`config.mk`:
```
export PLATFORM = asap7
export DESIGN_NAME = hd_controlador_dma
export DESIGN_NICKNAME = d
export VERILOG_FILES = /design/src/rtl/hd_pkg.sv /design/src/rtl/hd_contador_endereco.sv /design/src/rtl/hd_controlador_dma.sv
export SDC_FILE = /design/constraint.sdc
export NUM_CORES = 1
export LEC_CHECK = 0
export BUFFER_PORTS_ARGS = -buffer_cell BUFx3_ASAP7_75t_R
export CORE_MARGIN = 1
export CORE_UTILIZATION = 44
export CORNER = TC
export CTS_CLUSTER_DIAMETER = 8
export CTS_CLUSTER_SIZE = 30
export DETAILED_ROUTE_END_ITERATION = 7
export MAX_ROUTING_LAYER = M5
export PLACE_DENSITY = 0.82
export SYNTH_ARGS = -nofsm -noshare
export SYNTH_HDL_FRONTEND = slang
export SYNTH_SLANG_ARGS = --single-unit
```
`constraint.sdc`:
```
# times in ps, capacitances in fF
create_clock -name clock -period 350 [get_ports clock]
set_input_delay 52.5 -clock clock [delete_from_list [all_inputs] [get_ports clock]]
set_output_delay 52.5 -clock clock [all_outputs]
set_load 0.5 [all_outputs]
```
`src/rtl/hd_pkg.sv`:
```
// ============================================================================
// Package : hd_pkg
// Shared HD geometry defaults, controller state encoding and direction codes.
// Rev     : 1.0
// ============================================================================
`default_nettype none

package hd_pkg;

    localparam int BITS_TRILHA = 4;
    localparam int BITS_SETOR  = 6;
    localparam int NUM_SETORES = 2 ** BITS_SETOR;

    typedef enum logic [1:0] {
        OCIOSO  = 2'd0,
        LEITURA = 2'd1,
        ESCRITA = 2'd2,
        FIM     = 2'd3
    } estado_t;

    localparam logic DIR_HD_PARA_MEM = 1'b0;
    localparam logic DIR_MEM_PARA_HD = 1'b1;

endpackage

`default_nettype wire

```
`src/rtl/hd_contador_endereco.sv`:
```
// ============================================================================
// Module : hd_contador_endereco
// Linear track/sector address register: sector carries into track, and the
//          register holds at the last sector of the last track.
// Rev    : 1.0
// ============================================================================
`default_nettype none

module hd_contador_endereco #(
    parameter int BITS_TRILHA = 4,
    parameter int BITS_SETOR  = 6
) (
    input  logic                   clock,
    input  logic                   reset,
    input  logic                   carrega,
    input  logic                   incrementa,
    input  logic [BITS_TRILHA-1:0] trilha_carga,
    input  logic [BITS_SETOR-1:0]  setor_carga,
    output logic [BITS_TRILHA-1:0] trilha,
    output logic [BITS_SETOR-1:0]  setor,
    output logic                   ultimo
);

    localparam int c_LARGURA = BITS_TRILHA + BITS_SETOR;

    logic [c_LARGURA-1:0] r_endereco;

    // Track and sector concatenated so a plain increment gives the sector carry.
    always_ff @(posedge clock) begin
        if (reset) begin
            r_endereco <= '0;
        end else if (carrega) begin
            r_endereco <= {trilha_carga, setor_carga};
        end else if (incrementa && !ultimo) begin
            r_endereco <= r_endereco + c_LARGURA'(1);
        end
    end

    assign {trilha, setor} = r_endereco;
    assign ultimo          = &r_endereco;

endmodule

`default_nettype wire

```
`src/rtl/hd_controlador_dma.sv`:
```
// ============================================================================
// Module : hd_controlador_dma
// Two-cycle-per-word block copier between the HD and main memory.
//          Optional macro HD_CHECKSUM_EN adds the soma_verif word checksum.
// Rev    : 1.0
// ============================================================================
`default_nettype none

module hd_controlador_dma #(
    parameter int BITS_TRILHA = hd_pkg::BITS_TRILHA,
    parameter int BITS_SETOR  = hd_pkg::BITS_SETOR,
    parameter int BITS_MEM    = 10,
    parameter int BITS_CONT   = 11
) (
    input  logic                   clock,
    input  logic                   reset,
    input  logic                   inicia,
    input  logic                   direcao,
    input  logic [BITS_TRILHA-1:0] trilha_ini,
    input  logic [BITS_SETOR-1:0]  setor_ini,
    input  logic [BITS_MEM-1:0]    end_mem_ini,
    input  logic [BITS_CONT-1:0]   num_palavras,
    output logic [BITS_TRILHA-1:0] trilha,
    output logic [BITS_SETOR-1:0]  setor,
    output logic                   Sel_HD_Lei_Esc,
    output logic [31:0]            dado_hd_escrita,
    input  logic [31:0]            dado_hd_leitura,
    output logic [BITS_MEM-1:0]    end_mem,
    output logic                   escrita_mem,
    output logic [31:0]            dado_mem_escrita,
    input  logic [31:0]            dado_mem_leitura,
    output logic                   ocupado,
    output logic                   concluido,
    output logic                   erro
`ifdef HD_CHECKSUM_EN
    ,
    output logic [31:0]            soma_verif
`endif
);

    import hd_pkg::*;

    localparam logic [BITS_CONT-1:0] c_CONT_UM = BITS_CONT'(1);

    estado_t              r_estado;
    estado_t              w_prox_estado;
    logic                 r_direcao;
    logic [BITS_CONT-1:0] r_cont;
    logic [BITS_MEM-1:0]  r_end_mem;
    logic                 r_erro;
    logic                 w_aceita;
    logic                 w_escrita;
    logic                 w_ultimo;
    logic [31:0]          w_dado_origem;

    assign w_aceita      = (r_estado == OCIOSO) && inicia;
    assign w_escrita     = (r_estado == ESCRITA);
    assign w_dado_origem = (r_direcao == DIR_HD_PARA_MEM) ? dado_hd_leitura : dado_mem_leitura;

    hd_contador_endereco #(
        .BITS_TRILHA (BITS_TRILHA),
        .BITS_SETOR  (BITS_SETOR)
    ) u_contador (
        .clock        (clock),
        .reset        (reset),
        .carrega      (w_aceita),
        .incrementa   (w_escrita),
        .trilha_carga (trilha_ini),
        .setor_carga  (setor_ini),
        .trilha       (trilha),
        .setor        (setor),
        .ultimo       (w_ultimo)
    );

    always_ff @(posedge clock) begin
        if (reset) begin
            r_estado <= OCIOSO;
        end else begin
            r_estado <= w_prox_estado;
        end
    end

    // The last word wins over overflow: a run ending exactly on the last sector is clean.
    always_comb begin
        w_prox_estado = r_estado;
        case (r_estado)
            OCIOSO:  if (inicia) w_prox_estado = (num_palavras == '0) ? FIM : LEITURA;
            LEITURA: w_prox_estado = ESCRITA;
            ESCRITA: w_prox_estado = ((r_cont == c_CONT_UM) || w_ultimo) ? FIM : LEITURA;
            FIM:     w_prox_estado = OCIOSO;
            default: w_prox_estado = OCIOSO;
        endcase
    end

    always_ff @(posedge clock) begin
        if (reset) begin
            r_direcao <= 1'b0;
            r_cont    <= '0;
            r_end_mem <= '0;
            r_erro    <= 1'b0;
        end else if (w_aceita) begin
            r_direcao <= direcao;
            r_cont    <= num_palavras;
            r_end_mem <= end_mem_ini;
            r_erro    <= 1'b0;
        end else if (w_escrita) begin
            r_cont    <= r_cont - c_CONT_UM;
            r_end_mem <= r_end_mem + BITS_MEM'(1);
            if ((r_cont != c_CONT_UM) && w_ultimo) begin
                r_erro <= 1'b1;
            end
        end
    end

`ifdef HD_CHECKSUM_EN
    logic [31:0] r_soma;

    always_ff @(posedge clock) begin
        if (reset || w_aceita) begin
            r_soma <= '0;
        end else if (w_escrita) begin
            r_soma <= r_soma + w_dado_origem;
        end
    end

    assign soma_verif = r_soma;
`endif

    // Data ports stay at zero outside ESCRITA so the idle bus is quiet.
    always_comb begin
        ocupado          = (r_estado != OCIOSO);
        concluido        = (r_estado == FIM);
        escrita_mem      = w_escrita && (r_direcao == DIR_HD_PARA_MEM);
        Sel_HD_Lei_Esc   = w_escrita && (r_direcao == DIR_MEM_PARA_HD);
        dado_mem_escrita = '0;
        dado_hd_escrita  = '0;
        if (escrita_mem) dado_mem_escrita = w_dado_origem;
        if (Sel_HD_Lei_Esc) dado_hd_escrita = w_dado_origem;
    end

    assign end_mem = r_end_mem;
    assign erro    = r_erro;

endmodule

`default_nettype wire

```
`asap7_excerpts/config.mk`:
```
# Some lines of asap7/config.mk
# The design's config.mk overrides what is set with ?=.
export DONT_USE_CELLS          = *x1p*_ASAP7* *xp*_ASAP7*
export DONT_USE_CELLS          += SDF* ICG*
export MIN_ROUTING_LAYER       ?= M2
export MIN_CLK_ROUTING_LAYER   ?= M4
export MAX_ROUTING_LAYER       ?= M7
```
`asap7_excerpts/tech.lef`:
```
# Some lines of asap7/lef/asap7_tech_1x_201209.lef
LAYER M1
  TYPE ROUTING ;
  DIRECTION VERTICAL ;
  PITCH 0.036 ;
  WIDTH 0.018 ;
END M1
LAYER M2
  TYPE ROUTING ;
  DIRECTION HORIZONTAL ;
  WIDTH 0.018 ;
  PITCH 0.045 0.036 ;
END M2
LAYER M3
  TYPE ROUTING ;
  DIRECTION VERTICAL ;
  PITCH 0.036 ;
  WIDTH 0.018 ;
END M3
LAYER M4
  TYPE ROUTING ;
  DIRECTION HORIZONTAL ;
  PITCH 0.048 ;
  WIDTH 0.024 ;
END M4
LAYER M5
  TYPE ROUTING ;
  DIRECTION VERTICAL ;
  PITCH 0.048 ;
  WIDTH 0.024 ;
END M5
LAYER M6
  TYPE ROUTING ;
  DIRECTION HORIZONTAL ;
  PITCH 0.064 ;
  WIDTH 0.032 ;
END M6
LAYER M7
  TYPE ROUTING ;
  DIRECTION VERTICAL ;
  PITCH 0.064 ;
  WIDTH 0.032 ;
  TYPE ROUTING ;
  DIRECTION VERTICAL ;
END M7
# Some lines of asap7/lef/asap7sc7p5t_28_R_1x_220121a.lef
SITE asap7sc7p5t
  CLASS CORE ;
  SIZE 0.054 BY 0.270 ;
END asap7sc7p5t
```
`asap7_excerpts/setRC.tcl`:
```
# Some lines of asap7/setRC.tcl
# Resistance in kohm and capacitance in fF, per um of wire. Final timing uses extracted values instead.
set_layer_rc -layer M2 -resistance 4.62311E-02 -capacitance 1.84542E-01
set_layer_rc -layer M3 -resistance 3.63251E-02 -capacitance 1.53955E-01
set_layer_rc -layer M4 -resistance 2.03083E-02 -capacitance 1.89434E-01
set_layer_rc -layer M5 -resistance 1.93005E-02 -capacitance 1.71593E-01
set_layer_rc -layer M6 -resistance 1.18619E-02 -capacitance 1.76146E-01
set_layer_rc -layer M7 -resistance 1.25311E-02 -capacitance 1.47030E-01
set_wire_rc -signal -resistance 3.23151E-02 -capacitance 1.73323E-01
set_wire_rc -clock -resistance 5.13971E-02 -capacitance 1.44549E-01
```
`asap7_excerpts/cells.lib`:
```
/* Parts of the Liberty data used for synthesis and timing (excerpt, values as in the source).
   Cells: for some kinds of gate, the type with the most instances after synthesis of the first run.
   Some cells of the worst setup path after synthesis of the first run are included. Some of that
   path's arcs have their delay table, with only the index points near the path's slews and loads.
   Where several tables fit an arc's edges, the slowest sets its delay; tables that set no delay on
   this path are left out. All files have the units and conditions of the first. Other cells,
   attributes and tables are omitted. */
/* asap7/lib/NLDM/asap7sc7p5t_INVBUF_RVT_TT_nldm_220122.lib.gz */
library (asap7sc7p5t_INVBUF_RVT_TT_nldm_211120) {
  delay_model : table_lookup;
  capacitive_load_unit (1,ff);
  leakage_power_unit : "1pW";
  time_unit : "1ps";
  voltage_unit : "1V";
  nom_temperature : 25;
  nom_voltage : 0.7;
  operating_conditions (PVT_0P7V_25C) {
    process : 1;
    temperature : 25;
    voltage : 0.7;
  }
  cell (INVx1_ASAP7_75t_R) {
    area : 0.04374;
    leakage_power () {
      value : 51.1588;
    }
    pin (Y) {
      direction : output;
      function : "!A";
    }
    pin (A) {
      direction : input;
      capacitance : 0.619928;
    }
  }
}
/* asap7/lib/NLDM/asap7sc7p5t_OA_RVT_TT_nldm_211120.lib.gz */
library (asap7sc7p5t_OA_RVT_TT_nldm_211120) {
  lu_table_template (delay_template_7x7_x1) {
    variable_1 : input_net_transition;
    variable_2 : total_output_net_capacitance;
  }
  cell (OA211x2_ASAP7_75t_R) {
    area : 0.11664;
    pin (Y) {
      direction : output;
      function : "(A1 * B * C) + (A2 * B * C)";
      timing () {
        related_pin : "B";
        timing_sense : positive_unate;
        timing_type : combinational;
        when : "(A1 * !A2 * C)";
        cell_rise (delay_template_7x7_x1) {
          index_1 ("10, 20");
          index_2 ("1.44, 2.88");
          values ( \
            "28.1596, 32.3016", \
            "30.5514, 34.6914" \
          );
        }
      }
    }
    pin (A1) {
      direction : input;
      capacitance : 0.488092;
    }
    pin (A2) {
      direction : input;
      capacitance : 0.516908;
    }
    pin (B) {
      direction : input;
      capacitance : 0.393812;
    }
    pin (C) {
      direction : input;
      capacitance : 0.404454;
    }
  }
  cell (OA21x2_ASAP7_75t_R) {
    area : 0.10206;
    leakage_power () {
      value : 177.822;
    }
    pin (Y) {
      direction : output;
      function : "(A1 * B) + (A2 * B)";
    }
    pin (A1) {
      direction : input;
      capacitance : 0.554684;
    }
    pin (A2) {
      direction : input;
      capacitance : 0.584891;
    }
    pin (B) {
      direction : input;
      capacitance : 0.572654;
    }
  }
}
/* asap7/lib/NLDM/asap7sc7p5t_SEQ_RVT_TT_nldm_220123.lib */
library (asap7sc7p5t_SEQ_RVT_TT_nldm_220123) {
  lu_table_template (delay_template_7x7) {
    variable_1 : input_net_transition;
    variable_2 : total_output_net_capacitance;
  }
  cell (DFFHQNx1_ASAP7_75t_R) {
    area : 0.2916;
    leakage_power () {
      value : 229.737;
    }
    pin (QN) {
      direction : output;
      function : "IQN";
      timing () {
        related_pin : "CLK";
        timing_sense : non_unate;
        timing_type : rising_edge;
        cell_fall (delay_template_7x7) {
          index_1 ("5, 10, 20");
          index_2 ("1.44, 2.88");
          values ( \
            "50.6291, 58.9449", \
            "52.3665, 60.6831", \
            "55.6394, 63.9543" \
          );
        }
      }
    }
    pin (CLK) {
      direction : input;
      capacitance : 0.474736;
    }
    pin (D) {
      direction : input;
      capacitance : 0.558822;
    }
    ff (IQN,IQNN) {
      clocked_on : "CLK";
      next_state : "!D";
    }
  }
}
/* asap7/lib/NLDM/asap7sc7p5t_SIMPLE_RVT_TT_nldm_211120.lib.gz */
library (asap7sc7p5t_SIMPLE_RVT_TT_nldm_211120) {
  lu_table_template (delay_template_7x7_x1) {
    variable_1 : input_net_transition;
    variable_2 : total_output_net_capacitance;
  }
  cell (AND2x2_ASAP7_75t_R) {
    area : 0.08748;
    leakage_power () {
      value : 149.786;
    }
    pin (Y) {
      direction : output;
      function : "(A * B)";
    }
    pin (A) {
      direction : input;
      capacitance : 0.483326;
    }
    pin (B) {
      direction : input;
      capacitance : 0.526322;
    }
  }
  cell (NAND3x1_ASAP7_75t_R) {
    area : 0.16038;
    pin (Y) {
      direction : output;
      function : "(!A) + (!B) + (!C)";
      timing () {
        related_pin : "C";
        timing_sense : negative_unate;
        timing_type : combinational;
        cell_rise (delay_template_7x7_x1) {
          index_1 ("20, 40");
          index_2 ("0.72, 1.44, 2.88");
          values ( \
            "19.6811, 22.6392, 28.6298", \
            "26.6235, 30.1082, 36.1532" \
          );
        }
      }
    }
    pin (A) {
      direction : input;
      capacitance : 1.29358;
    }
    pin (B) {
      direction : input;
      capacitance : 1.26033;
    }
    pin (C) {
      direction : input;
      capacitance : 1.208;
    }
  }
  cell (OR4x1_ASAP7_75t_R) {
    area : 0.10206;
    pin (Y) {
      direction : output;
      function : "(A) + (B) + (C) + (D)";
      timing () {
        related_pin : "D";
        timing_sense : positive_unate;
        timing_type : combinational;
        cell_fall (delay_template_7x7_x1) {
          index_1 ("10, 20, 40");
          index_2 ("0.72, 1.44, 2.88");
          values ( \
            "37.6846, 41.7428, 48.3407", \
            "39.549, 43.6281, 50.2253", \
            "42.9612, 47.0284, 53.5922" \
          );
        }
      }
    }
    pin (A) {
      direction : input;
      capacitance : 0.596175;
    }
    pin (B) {
      direction : input;
      capacitance : 0.551855;
    }
    pin (C) {
      direction : input;
      capacitance : 0.547777;
    }
    pin (D) {
      direction : input;
      capacitance : 0.567232;
    }
  }
  cell (OR5x1_ASAP7_75t_R) {
    area : 0.11664;
    pin (Y) {
      direction : output;
      function : "(A) + (B) + (C) + (D) + (E)";
      timing () {
        related_pin : "E";
        timing_sense : positive_unate;
        timing_type : combinational;
        cell_fall (delay_template_7x7_x1) {
          index_1 ("20, 40");
          index_2 ("0.72, 1.44, 2.88, 5.76");
          values ( \
            "48.4148, 52.9409, 60.2208, 72.0801", \
            "51.6454, 56.1852, 63.4548, 75.3126" \
          );
        }
      }
    }
    pin (A) {
      direction : input;
      capacitance : 0.516661;
    }
    pin (B) {
      direction : input;
      capacitance : 0.469667;
    }
    pin (C) {
      direction : input;
      capacitance : 0.468006;
    }
    pin (D) {
      direction : input;
      capacitance : 0.468636;
    }
    pin (E) {
      direction : input;
      capacitance : 0.505944;
    }
  }
}
```
The excerpt's cells in the synthesized netlist of the first run

Cells by type:

| library cell                  | number | area (µm²) |
|---|---|---|
| AND2x2                        | 83     | 7.261 |
| DFFHQNx1                      | 35     | 10.206 |
| INVx1                         | 31     | 1.356 |
| OA21x2                        | 24     | 2.449 |
| OA211x2                       | 9      | 1.050 |
| OR4x1                         | 8      | 0.816 |
| NAND3x1                       | 3      | 0.481 |
| OR5x1                         | 3      | 0.350 |
| types not in the excerpt (21) | 121    | 11.985 |
| total                         | 317    | 35.954 |

Worst setup path after synthesis of the first run, arc by arc

OpenSTA, ideal clock, no wires.

Path kind: register -> register
Clock arrival at the launching flip-flop: 0.0 ps

Arc by arc:

| library cell | timing arc | transitions | input transition (ps) | fanout | output load (fF) | cell delay (ps) |
|---|---|---|---|---|---|---|
| DFFHQNx1     | CLK->QN    | rise->fall  | 0.0                   | 3      | 2.24             | 53.5 |
| OR5x1        | E->Y       | fall->fall  | 30.5                  | 5      | 3.21             | 63.3 |
| OR5x1        | E->Y       | fall->fall  | 33.7                  | 2      | 1.15             | 53.4 |
| OR4x1        | D->Y       | fall->fall  | 19.5                  | 2      | 1.69             | 44.7 |
| NAND3x1      | C->Y       | fall->rise  | 21.1                  | 1      | 0.39             | 18.7 |
| OA211x2      | B->Y       | rise->rise  | 18.3                  | 1      | 0.56             | 27.6 |

Arrival time: 261.1 ps
Data required time: 329.9 ps
Path slack: 68.8 ps

==> qor.csv, run 1 <==
stage,metric,value,unit
timing,Worst slew margin,73.1,%
timing,"Slew Viols, Final",0,
routing,DRC viols,0,
timing,max frequency,3050,MHz
critical_path,data arrival time of the worst path,275,ps
critical_path,Crit path top cell by count,BUFx3,
power_and_ir_drop,Tot Pwr,347,µW
power_and_ir_drop,pwr dens,6360,mW/mm²
cts,CTS tree,built,
placed_design,Final Wtd Congestion,0.599,
cells_and_area,"commonest non-fill, non-tap cell in the layout",BUFx3,
yosys,Synth cell types,29,
power_and_ir_drop,switch share,29.6,%
critical_path,worst reg-to-reg setup slack,49,ps
floorplan,Core Area,79.9,µm²
routing,DR WL/cell,1.96,µm
critical_path,Crit-path slowest cell,DFFHQNx2,
critical_path,Top delay family on crit path,flip-flops,
global_routing,vias in the first global route,3527,
power_and_ir_drop,sw power,103,µW
yosys,predominant post-synthesis flop cell,DFFHQNx1,
run,Max Cap Viol,0,
timing,Final Worst Setup Slack,22.5,ps
routing,TritonRoute pass-1 iters,3,
routing,Vias,3555,
yosys,Post-Synthesis Cells,317,
critical_path,Critical Path Start Type,register,
routing,via/cell ratio,6.27,
global_routing,grt total ovfl,0,
routing,initial DRC count,32,
cts,Clock Pin Slew Worst Setup and Hold Paths,32,ps
cts,clk buf depth,2,
cells_and_area,"commonest non-fill, non-tap cells in the layout","BUFx3 (195), AND2x2 (83), DFFHQNx1 (33)",
placed_design,I/O Buffers,187,
cts,Skew-Pair Late Insertion Delay,52,ps
timing,worst slew pin tran,86.0,ps
cells_and_area,share of post-route cells with drive strength above 1,66.9,%
yosys,ys async rst share,0,%
floorplan,row cnt,33,
power_and_ir_drop,Leak Pwr,62.1,nW
yosys,Mapped Area,36.0,µm²
critical_path,Worst setup EP type,primary output,
yosys,syn avg cell area,0.113,µm²
power_and_ir_drop,worst vdd ir,2.08,mV
power_and_ir_drop,Reg power frac,42.4,%
routing,drt total wl,1110,µm
floorplan,io pins,188,
cts,CTS H-tree depth,2,
timing,Clock Skews,5.08,ps
power_and_ir_drop,Gate power share,37.3,%
floorplan,die area,122,µm²
floorplan,Initial Util,45.0,%
floorplan,die width,11.0,µm
cells_and_area,post-route cell area,54.5,µm²
yosys,Yosys top cell by area,DFFHQNx1,
timing,Setup-failing EPs final,0,
global_routing,first-pass GRT wire length,1720,µm
placed_design,"worst slack, placed",36.0,ps
critical_path,max incr delay on CP,82,ps
yosys,post-synthesis register bit count,35,
timing,final period utilization,93.6,%
critical_path,CP Data Required Time,298,ps
cts,clk root buf,BUFx2,
critical_path,Crit Path Max Fanout,33,
yosys,"Seq/Total Area, Yosys",28.4,%
critical_path,Critical path buffers and inverters,2,
yosys,Area contributors post-synth,"DFFHQNx1 (28%), AND2x2 (20%), OA21x2 (6.8%)",
power_and_ir_drop,clock share of power,20.2,%
cells_and_area,Layout Area Growth over Synthesis,51.7,%
cts,Clock Sinks,35,
critical_path,"Critical Path, Cell by Cell",NAND2x2 > NOR2x1 > BUFx3 > AND2x2 > BUFx3,
placed_design,Post-DP HPWL,940,µm
timing,Period minus WS final,328,ps
power_and_ir_drop,Internal,244,µW
routing,Routed Antenna Nets,0,
cells_and_area,nets,600,
outcome,status,"finished, final reports clean",
yosys,Synth Net Count,416,
global_routing,GRT Util Overall,14.0,%
timing,unrepaired setup endpoints after global routing,false,
placed_design,DP Area,53.5,µm²
worst_hold_path,hold crit path type,input port to register,
timing,Setup TNS,0,ps
timing,Final Hold Fails,0,
yosys,Synth top area share,28.4,%
timing,Worst Hold Margin,10.2,ps
yosys,Yosys warnings,1,
global_routing,largest net degree at the start of global routing,34,
cts,cts bufs inserted,5,
floorplan,chip height,11.0,µm
critical_path,critical path class,register to primary output,
cells_and_area,diodes inserted,0,
-- metal layers --
layer | vias to the layer above | share of wire, % | wire, µm | track usage, %
M4 | 73 | 13 | 140 | 4.76
M7 | - | 0 | 0 | -
M3 | 270 | 44 | 487 | 20.6
M2 | 1772 | 37 | 413 | 22.7
M5 | 0 | 6.1 | 68 | 4.88
M1 | 1440 | - | - | -
M6 | 0 | 0 | 0 | -
-- what timing repair did --
action,4_1_cts,5_1_grt
setup endpoints to repair,62,32
gates resized for setup,2,1
setup buffers,1,2
hold buffers,0,0
hold endpoints to repair,0,0
-- registers in the layout, summed over array words and instances (netlist names) --
name	flops
r_direcao	1
end_mem	10
r_cont	11
erro	1
r_estado	2
u_contador.r_endereco	10
-- power groups by stage --
stage                     Sequential (mW)  Combinational [mW]  Clock (mW)
after floorplan                     0.149              0.0784           0
after global placement              0.153               0.126           0
after detailed placement            0.153               0.127           0
after CTS                           0.147               0.128      0.0707
after global routing                0.148               0.135      0.0744
final                               0.147               0.130      0.0702
-- layout make-up --
| type | instances | area [µm²] |
|---|---|---|
| Inverter | 32 | 1.41 |
| Tap cell | 66 | 1.92 |
| Timing Repair Buffer | 197 | 17.4 |
| Fill cell | 460 | 25.3 |
| Clock buffer | 7 | 0.685 |
| Sequential cell | 35 | 10.2 |
| Multi-Input combinational cell | 230 | 22.9 |
-- synthesized netlist by cell type, drive strengths merged, types with 2 or more instances --
cell type  instances
AND5               2
AND3              18
DFFHQN            35
OR2                3
OR3                7
NAND2              5
OA211              9
AO21              18
OR4                8
NOR2               9
AOI211             4
AND4               8
INV               32
BUF               20
OA21              24
NAND3              3
XNOR2              6
AOI21              5
OR5                3
AO32               4
AND2              83
OAI21              6
-- metrics by stage --
step	utilization, %	std cells
final	68.3	567
after global routing	68.3	567
after CTS	68.0	565
after detailed placement	67.0	557
after global placement	67.0	557
after floorplan	-	317
-- path summary, 6_finish.rpt --
check                      startpoint                        to  cells after the start
max                       r_estado[0]       dado_hd_escrita[29]                      5
min                             reset                 r_cont[1]                      2
max reg2reg               r_estado[0]  u_contador.r_endereco[0]                      6
min reg2reg  u_contador.r_endereco[4]  u_contador.r_endereco[4]                      1
-- worst register-to-register path, stage delays in order, from the launching register on --
cell,delay (ps)
DFFHQNx2,78
BUFx3,30
AND3x1,59
BUFx6f,44
AOI21x1,34
AO21x1,28
OA211x2,31
-- kinds of logic (layout without fill, tap and decap cells) --
family,Yosys count,count (layout),synth area share [%]
and+or+nand+nor,149,149,37.9
AOI/OAI and AO/OA,74,74,22.5
buffers and inverters,52,236,8.03
DFF,35,35,28.4
xor gates and xnor gates,7,7,3.12
(Power assumes the default switching activity.)
==> inputs of run 2 (changes only) <==
--- a/config.mk
+++ b/config.mk
@@ -7,13 +7,14 @@
 export LEC_CHECK = 0
 export BUFFER_PORTS_ARGS = -buffer_cell BUFx3_ASAP7_75t_R
 export CORE_MARGIN = 1
-export CORE_UTILIZATION = 44
+export CORE_UTILIZATION = 45
 export CORNER = TC
+export CTS_BUF_LIST = BUFx8_ASAP7_75t_R
 export CTS_CLUSTER_DIAMETER = 8
 export CTS_CLUSTER_SIZE = 30
 export DETAILED_ROUTE_END_ITERATION = 7
 export MAX_ROUTING_LAYER = M5
-export PLACE_DENSITY = 0.82
+export PLACE_DENSITY = 0.84
 export SYNTH_ARGS = -nofsm -noshare
 export SYNTH_HDL_FRONTEND = slang
 export SYNTH_SLANG_ARGS = --single-unit
==> run 2 against run 1 <==
Compared with the run above:
- final cell count is 0.35% lower
- clock skew is 2.7 ps lower
- maximum frequency is 2.7% lower
- sequential share of layout area is 0.077 points lower
- largest cell class unchanged
- routed wire length is 4.1% lower
- critical path depth stayed put
- combinational power hardly changed
- cell area is 0.27% higher
- non-clock buffer count is 1 lower
- utilization is 2.7 points higher
==> qor.csv, run 2 (synthesized netlist as in run 1, its figures left out) <==
stage,metric,value,unit,change
cts,Post CTS Setup Buffer Count,0,,-1
timing,"Slew Viols, Final",0,,unchanged
placed_design,Final Wtd Congestion,0.588,,-1.9%
run,Max Cap Viol,0,,unchanged
global_routing,vias in the first global route,3340,,-5.3%
critical_path,Critical Path Start Type,register,,
critical_path,critical path class,register to primary output,,
cts,CTS tree,built,,
timing,final period utilization,96.2,%,+2.6 points
critical_path,R2R cell count,5,,-1
cells_and_area,Layout Area Growth over Synthesis,52.1,%,
global_routing,GRT Util Overall,13.5,%,-0.51 points
floorplan,io pins,188,,unchanged
cells_and_area,Biggest register,r_cont,,
cts,clk root buf,BUFx8,,
placed_design,I/O Buffers,187,,unchanged
floorplan,chip height,10.9,µm,-0.91%
timing,Setup TNS,0,ps,unchanged
floorplan,die width,10.9,µm,-0.91%
timing,Clock Skews,2.42,ps,-2.66 ps
global_routing,first-pass GRT wire length,1640,µm,-4.6%
routing,TritonRoute pass-1 iters,3,,unchanged
placed_design,Post-DP HPWL,895,µm,-4.8%
routing,DRC viols,0,,unchanged
critical_path,FF-to-FF End,u_contador.r_endereco[9],,
floorplan,Core Area,77.0,µm²,-3.6%
global_routing,grt total ovfl,0,,unchanged
critical_path,CP Data Required Time,298,ps,about the same
timing,Period minus WS final,337,ps,+9.20 ps
routing,via/cell ratio,6.27,,about the same
floorplan,row cnt,32,,-3.0%
floorplan,die area,120,µm²,-1.8%
cells_and_area,share of post-route cells with drive strength above 1,66.5,%,-0.40 points
cells_and_area,fill count,462,,+0.43%
routing,Routed Antenna Nets,0,,unchanged
cells_and_area,nets,599,,-0.17%
timing,Setup-failing EPs final,0,,unchanged
cts,CTS H-tree depth,2,,unchanged
timing,Worst slew margin,70.8,%,-2.3 points
cells_and_area,multi-input combinational cell area,22.9,µm²,-0.25%
outcome,status,"finished, final reports clean",,
timing,max frequency,2970,MHz,-2.7%
routing,drt total wl,1060,µm,-4.1%
global_routing,largest net degree at the start of global routing,34,,unchanged
critical_path,Crit Path Max Fanout,33,,unchanged
critical_path,Critical Path Start,r_estado[0],,
critical_path,worst reg-to-reg setup slack,56,ps,+7 ps
power_and_ir_drop,pwr dens,6820,mW/mm²,+7.2%
cells_and_area,"commonest non-fill, non-tap cells in the layout","BUFx3 (195), AND2x2 (83), DFFHQNx1 (34)",,
cells_and_area,"commonest non-fill, non-tap cell in the layout",BUFx3,,
cts,cts bufs inserted,5,,unchanged
power_and_ir_drop,Leak Pwr,62.4,nW,+0.42%
floorplan,Initial Util,46.7,%,+1.7 points
critical_path,end point of the critical path,dado_hd_escrita[6],,
timing,unrepaired setup endpoints after global routing,false,,
cells_and_area,max reg flops,11,,unchanged
routing,initial DRC count,87,,+170%
routing,Vias,3544,,-0.31%
power_and_ir_drop,worst vdd ir,2.48,mV,+19%
cts,Skew-Pair Late Insertion Delay,47,ps,-5 ps
routing,DR WL/cell,1.88,µm,-3.8%
critical_path,Worst R2R Start,u_contador.r_endereco[4],,
cts,Clock Sinks,35,,unchanged
critical_path,Worst setup EP type,primary output,,
critical_path,data arrival time of the worst path,284,ps,+9 ps
cts,clk buf depth,2,,unchanged
cells_and_area,post-route cell area,54.7,µm²,+0.27%
cells_and_area,diodes inserted,0,,unchanged
timing,Final Hold Fails,0,,unchanged
cts,Clock Pin Slew Worst Setup and Hold Paths,16,ps,-16 ps
timing,worst slew pin tran,93.5,ps,+7.49 ps
placed_design,DP Area,53.6,µm²,+0.11%
worst_hold_path,hold crit path type,input port to register,,
cells_and_area,Register Area,10.2,µm²,-0.14%
timing,Worst Hold Margin,21.6,ps,+11.4 ps
==> run 2: timing repair <==
action / CTS / global route
gates resized for setup: 0 / 1
hold buffers: 0 / 0
setup endpoints to repair: 0 / 61
==> run 2: stage by stage <==
stage	setup slack (ps)	util, %	instances	power (mW)
2_1_floorplan	68.8	-	317	0.228
3_3_place_gp	57.8	69.6	557	0.278
3_5_place_dp	56.6	69.6	557	0.279
4_1_cts	7.29	71.0	565	0.374
5_1_grt	4.79	71.0	565	0.383
6_report	13.3	71.0	565	0.373
==> run 2: layout make-up <==
class	instances	area share [%]
inverter	32	2.59
clock buffer	5	1.60
clock inverter	3	0.427
tap	64	3.41
timing repair buffer	196	31.5
sequential	35	18.7
multi-input combinational	230	41.8
==> run 2: per-layer routing <==
| layer | track usage (%) | vias to the layer above | routed length, µm |
|---|---|---|---|
| M6 | - | 0 | 0 |
| M4 | 4.79 | 67 | 128 |
| M3 | 19.3 | 279 | 464 |
| M7 | - | - | 0 |
| M5 | 3.69 | 0 | 57 |
| M2 | 23.2 | 1759 | 413 |
| M1 | - | 1439 | - |
==> run 2: power breakdown <==
group          internal (mW)  switching [mW]  leakage (nW)  total (mW)
Combinational         0.0770          0.0503          53.0       0.127
Sequential             0.136          0.0130          7.92       0.149
Clock                 0.0521          0.0449          1.45      0.0970
==> run 2: worst min path at each step <==
stage / cells after the start / end / start
after detailed placement: 1 / u_contador.r_endereco[4] / u_contador.r_endereco[4]
after global routing: 2 / r_cont[1] / reset
after CTS: 2 / r_cont[1] / reset
after floorplan: 1 / r_cont[1] / reset
final: 2 / r_cont[1] / reset
after global placement: 1 / u_contador.r_endereco[4] / u_contador.r_endereco[4]
==> run 2: critical path, stage by stage, from the launching register on <==
cell and delay, ps:
DFFHQNx2 81, NAND2x1 41, NOR2x1 17, BUFx3 40, AND2x2 34, BUFx3 17
==> inputs of run 3 (changes only) <==
--- a/config.mk
+++ b/config.mk
@@ -11,7 +11,7 @@
 export CORNER = TC
 export CTS_BUF_LIST = BUFx8_ASAP7_75t_R
 export CTS_CLUSTER_DIAMETER = 8
-export CTS_CLUSTER_SIZE = 30
+export CTS_CLUSTER_SIZE = 20
 export DETAILED_ROUTE_END_ITERATION = 7
 export MAX_ROUTING_LAYER = M5
 export PLACE_DENSITY = 0.84
==> constraint.sdc (replaced) <==
# times in ps, capacitances in fF
create_clock -name clock -period 350 [get_ports clock]
set_input_delay 52.5 -clock clock [delete_from_list [all_inputs] [get_ports clock]]
set_output_delay 52.5 -clock clock [all_outputs]
set_load 2 [all_outputs]
==> run 3 against run 2 <==
Compared with the run above:
- final cell count unchanged
- global-route usage increased by 0.093 points
- critical path type unchanged
- combinational power increased by 7%
- cell area increased by 0.45%
- utilization increased by 0.32 points
- largest cell class unchanged
==> qor.csv, run 3 (synthesized netlist as in run 1, its figures left out) <==
stage,metric,value,unit,change
outcome,status,"finished, final reports clean",,
floorplan,chip height,10.9,µm,unchanged
run,Max Cap Viol,0,,unchanged
power_and_ir_drop,Leak Pwr,62.7,nW,+0.57%
floorplan,die width,10.9,µm,unchanged
placed_design,Final Wtd Congestion,0.592,,+0.73%
timing,unrepaired setup endpoints after global routing,false,,
cells_and_area,multi-input combinational cell area,22.9,µm²,+0.26%
floorplan,die area,120,µm²,unchanged
cells_and_area,fill count,464,,+0.43%
timing,Final Hold Fails,0,,unchanged
placed_design,Post-DP HPWL,891,µm,-0.47%
floorplan,Core Area,77.0,µm²,unchanged
global_routing,grt total ovfl,0,,unchanged
cells_and_area,"commonest non-fill, non-tap cells in the layout","BUFx3 (195), AND2x2 (83), DFFHQNx1 (35)",,
routing,drt total wl,1070,µm,+0.56%
timing,worst slew pin tran,83.3,ps,-10.2 ps
cells_and_area,max reg flops,11,,unchanged
worst_hold_path,hold crit path type,input port to register,,
cts,CTS H-tree depth,2,,unchanged
cells_and_area,Register Area,10.2,µm²,-0.14%
routing,via/cell ratio,6.32,,+0.76%
cts,Clock Sinks,35,,unchanged
power_and_ir_drop,pwr dens,7220,mW/mm²,+5.8%
routing,DR WL/cell,1.89,µm,+0.56%
cells_and_area,share of post-route cells with drive strength above 1,66.5,%,unchanged
critical_path,critical path class,register to primary output,,
floorplan,io pins,188,,unchanged
cts,clk buf depth,2,,unchanged
timing,Setup-failing EPs final,0,,unchanged
critical_path,data arrival time of the worst path,280,ps,-4 ps
critical_path,Critical Path Start,r_estado[0],,
critical_path,"Critical Path, Cell by Cell",NAND2x2 > NOR2x1 > BUFx3 > AND2x2 > BUFx3,,
global_routing,first-pass GRT wire length,1650,µm,+0.73%
critical_path,Worst setup EP type,primary output,,
cells_and_area,"commonest non-fill, non-tap cell in the layout",BUFx3,,
critical_path,Crit path top cell by count,BUFx3,,
cells_and_area,diodes inserted,0,,unchanged
routing,initial DRC count,70,,-20%
cts,CTS tree,built,,
timing,max frequency,3010,MHz,+1.3%
critical_path,Crit-path slowest cell,DFFHQNx1,,
cts,Skew-Pair Late Insertion Delay,47,ps,about the same
cts,Post-CTS Hold Buffers,0,,unchanged
timing,Setup TNS,0,ps,unchanged
critical_path,Critical Path Start Type,register,,
placed_design,dpl cells,557,,unchanged
floorplan,Initial Util,46.7,%,unchanged
floorplan,row cnt,32,,unchanged
cts,clk root buf,BUFx8,,
timing,Worst slew margin,74.0,%,+3.2 points
worst_hold_path,worst hold start,reset,,
cells_and_area,Layout Area Growth over Synthesis,52.8,%,
cts,cts bufs inserted,5,,unchanged
routing,TritonRoute pass-1 iters,2,,-1
global_routing,vias in the first global route,3418,,+2.3%
critical_path,CP Data Required Time,298,ps,about the same
routing,Routed Antenna Nets,0,,unchanged
critical_path,Crit Path Max Fanout,33,,unchanged
critical_path,max incr delay on CP,82,ps,about the same
timing,Clock Skews,2.30,ps,-0.114 ps
timing,final period utilization,95.0,%,-1.2 points
cells_and_area,Biggest register,r_cont,,
global_routing,largest net degree at the start of global routing,34,,unchanged
global_routing,GRT Util Overall,13.6,%,+0.093 points
timing,"Slew Viols, Final",0,,unchanged
critical_path,Worst R2R Start,u_contador.r_endereco[4],,
routing,Vias,3571,,+0.76%
placed_design,I/O Buffers,187,,unchanged
power_and_ir_drop,worst vdd ir,3.27,mV,+32%
cts,Clock Pin Slew Worst Setup and Hold Paths,16,ps,about the same
cells_and_area,nets,599,,unchanged
cells_and_area,Non-Filler Instances,565,,unchanged
timing,Period minus WS final,333,ps,-4.20 ps
routing,DRC viols,0,,unchanged
[run 3: changes by cell type in the layout (fill, tap and decap cells not counted), sizes merged]
cell,delta
BUF,+2
INV,-2
[run 3: cell type report]
class	instances	area share, %
clock buffer	7	2.23
multi-input combinational	230	41.7
inverter	32	2.57
clock inverter	1	0.159
sequential	35	18.6
tap	64	3.40
timing repair buffer	196	31.3
[run 3: worst max-delay path, delay by kind of cell, from the launching register on]
kind	cells	cell delay, ps
simple gates	3	84
flops	1	82
buf+inv	2	59
[run 3: final timing paths]
path                                            endpoint  slack, ps  cells after the start
worst min-delay path                           r_cont[1]         20                      2
worst min register to register  u_contador.r_endereco[4]         58                      1
worst max-delay path                 dado_hd_escrita[17]         17                      5
worst max register to register  u_contador.r_endereco[9]         59                      5
[run 3: stage by stage]
step | power [mW] | hold WS (ps) | util (%) | instance area, µm² | setup WS (ps)
floorplan | 0.235 | 49.7 | - | 36.0 | 68.8
global placement | 0.286 | 55.9 | 69.6 | 53.6 | 62.4
detailed placement | 0.287 | 57.2 | 69.6 | 53.6 | 58.4
CTS | 0.397 | 19.2 | 71.3 | 54.9 | 10.5
global route | 0.407 | 18.8 | 71.3 | 54.9 | 6.90
finish | 0.396 | 19.6 | 71.3 | 54.9 | 17.5
[run 3: where the power goes]
| group | leakage [nW] | switching, mW | internal [mW] |
|---|---|---|---|
| clock | 1.77 | 0.0431 | 0.0690 |
| combinational | 53.1 | 0.0581 | 0.0777 |
| sequential | 7.87 | 0.0129 | 0.136 |
[run 3: what timing repair did]
item	CTS	global route
gates resized for setup	0	1
endpoints found under the setup margin	0	17
setup buffers	0	0
[run 3: metal layers]
metal,share of wire (%),wire length [µm],up-vias,track usage (%)
M7,0,0,-,-
M6,0,0,0,-
M5,5.3,57,0,4.14
M4,12,129,75,3.99
M3,43,460,299,19.2
M2,39,422,1758,24.0
M1,-,-,1439,-
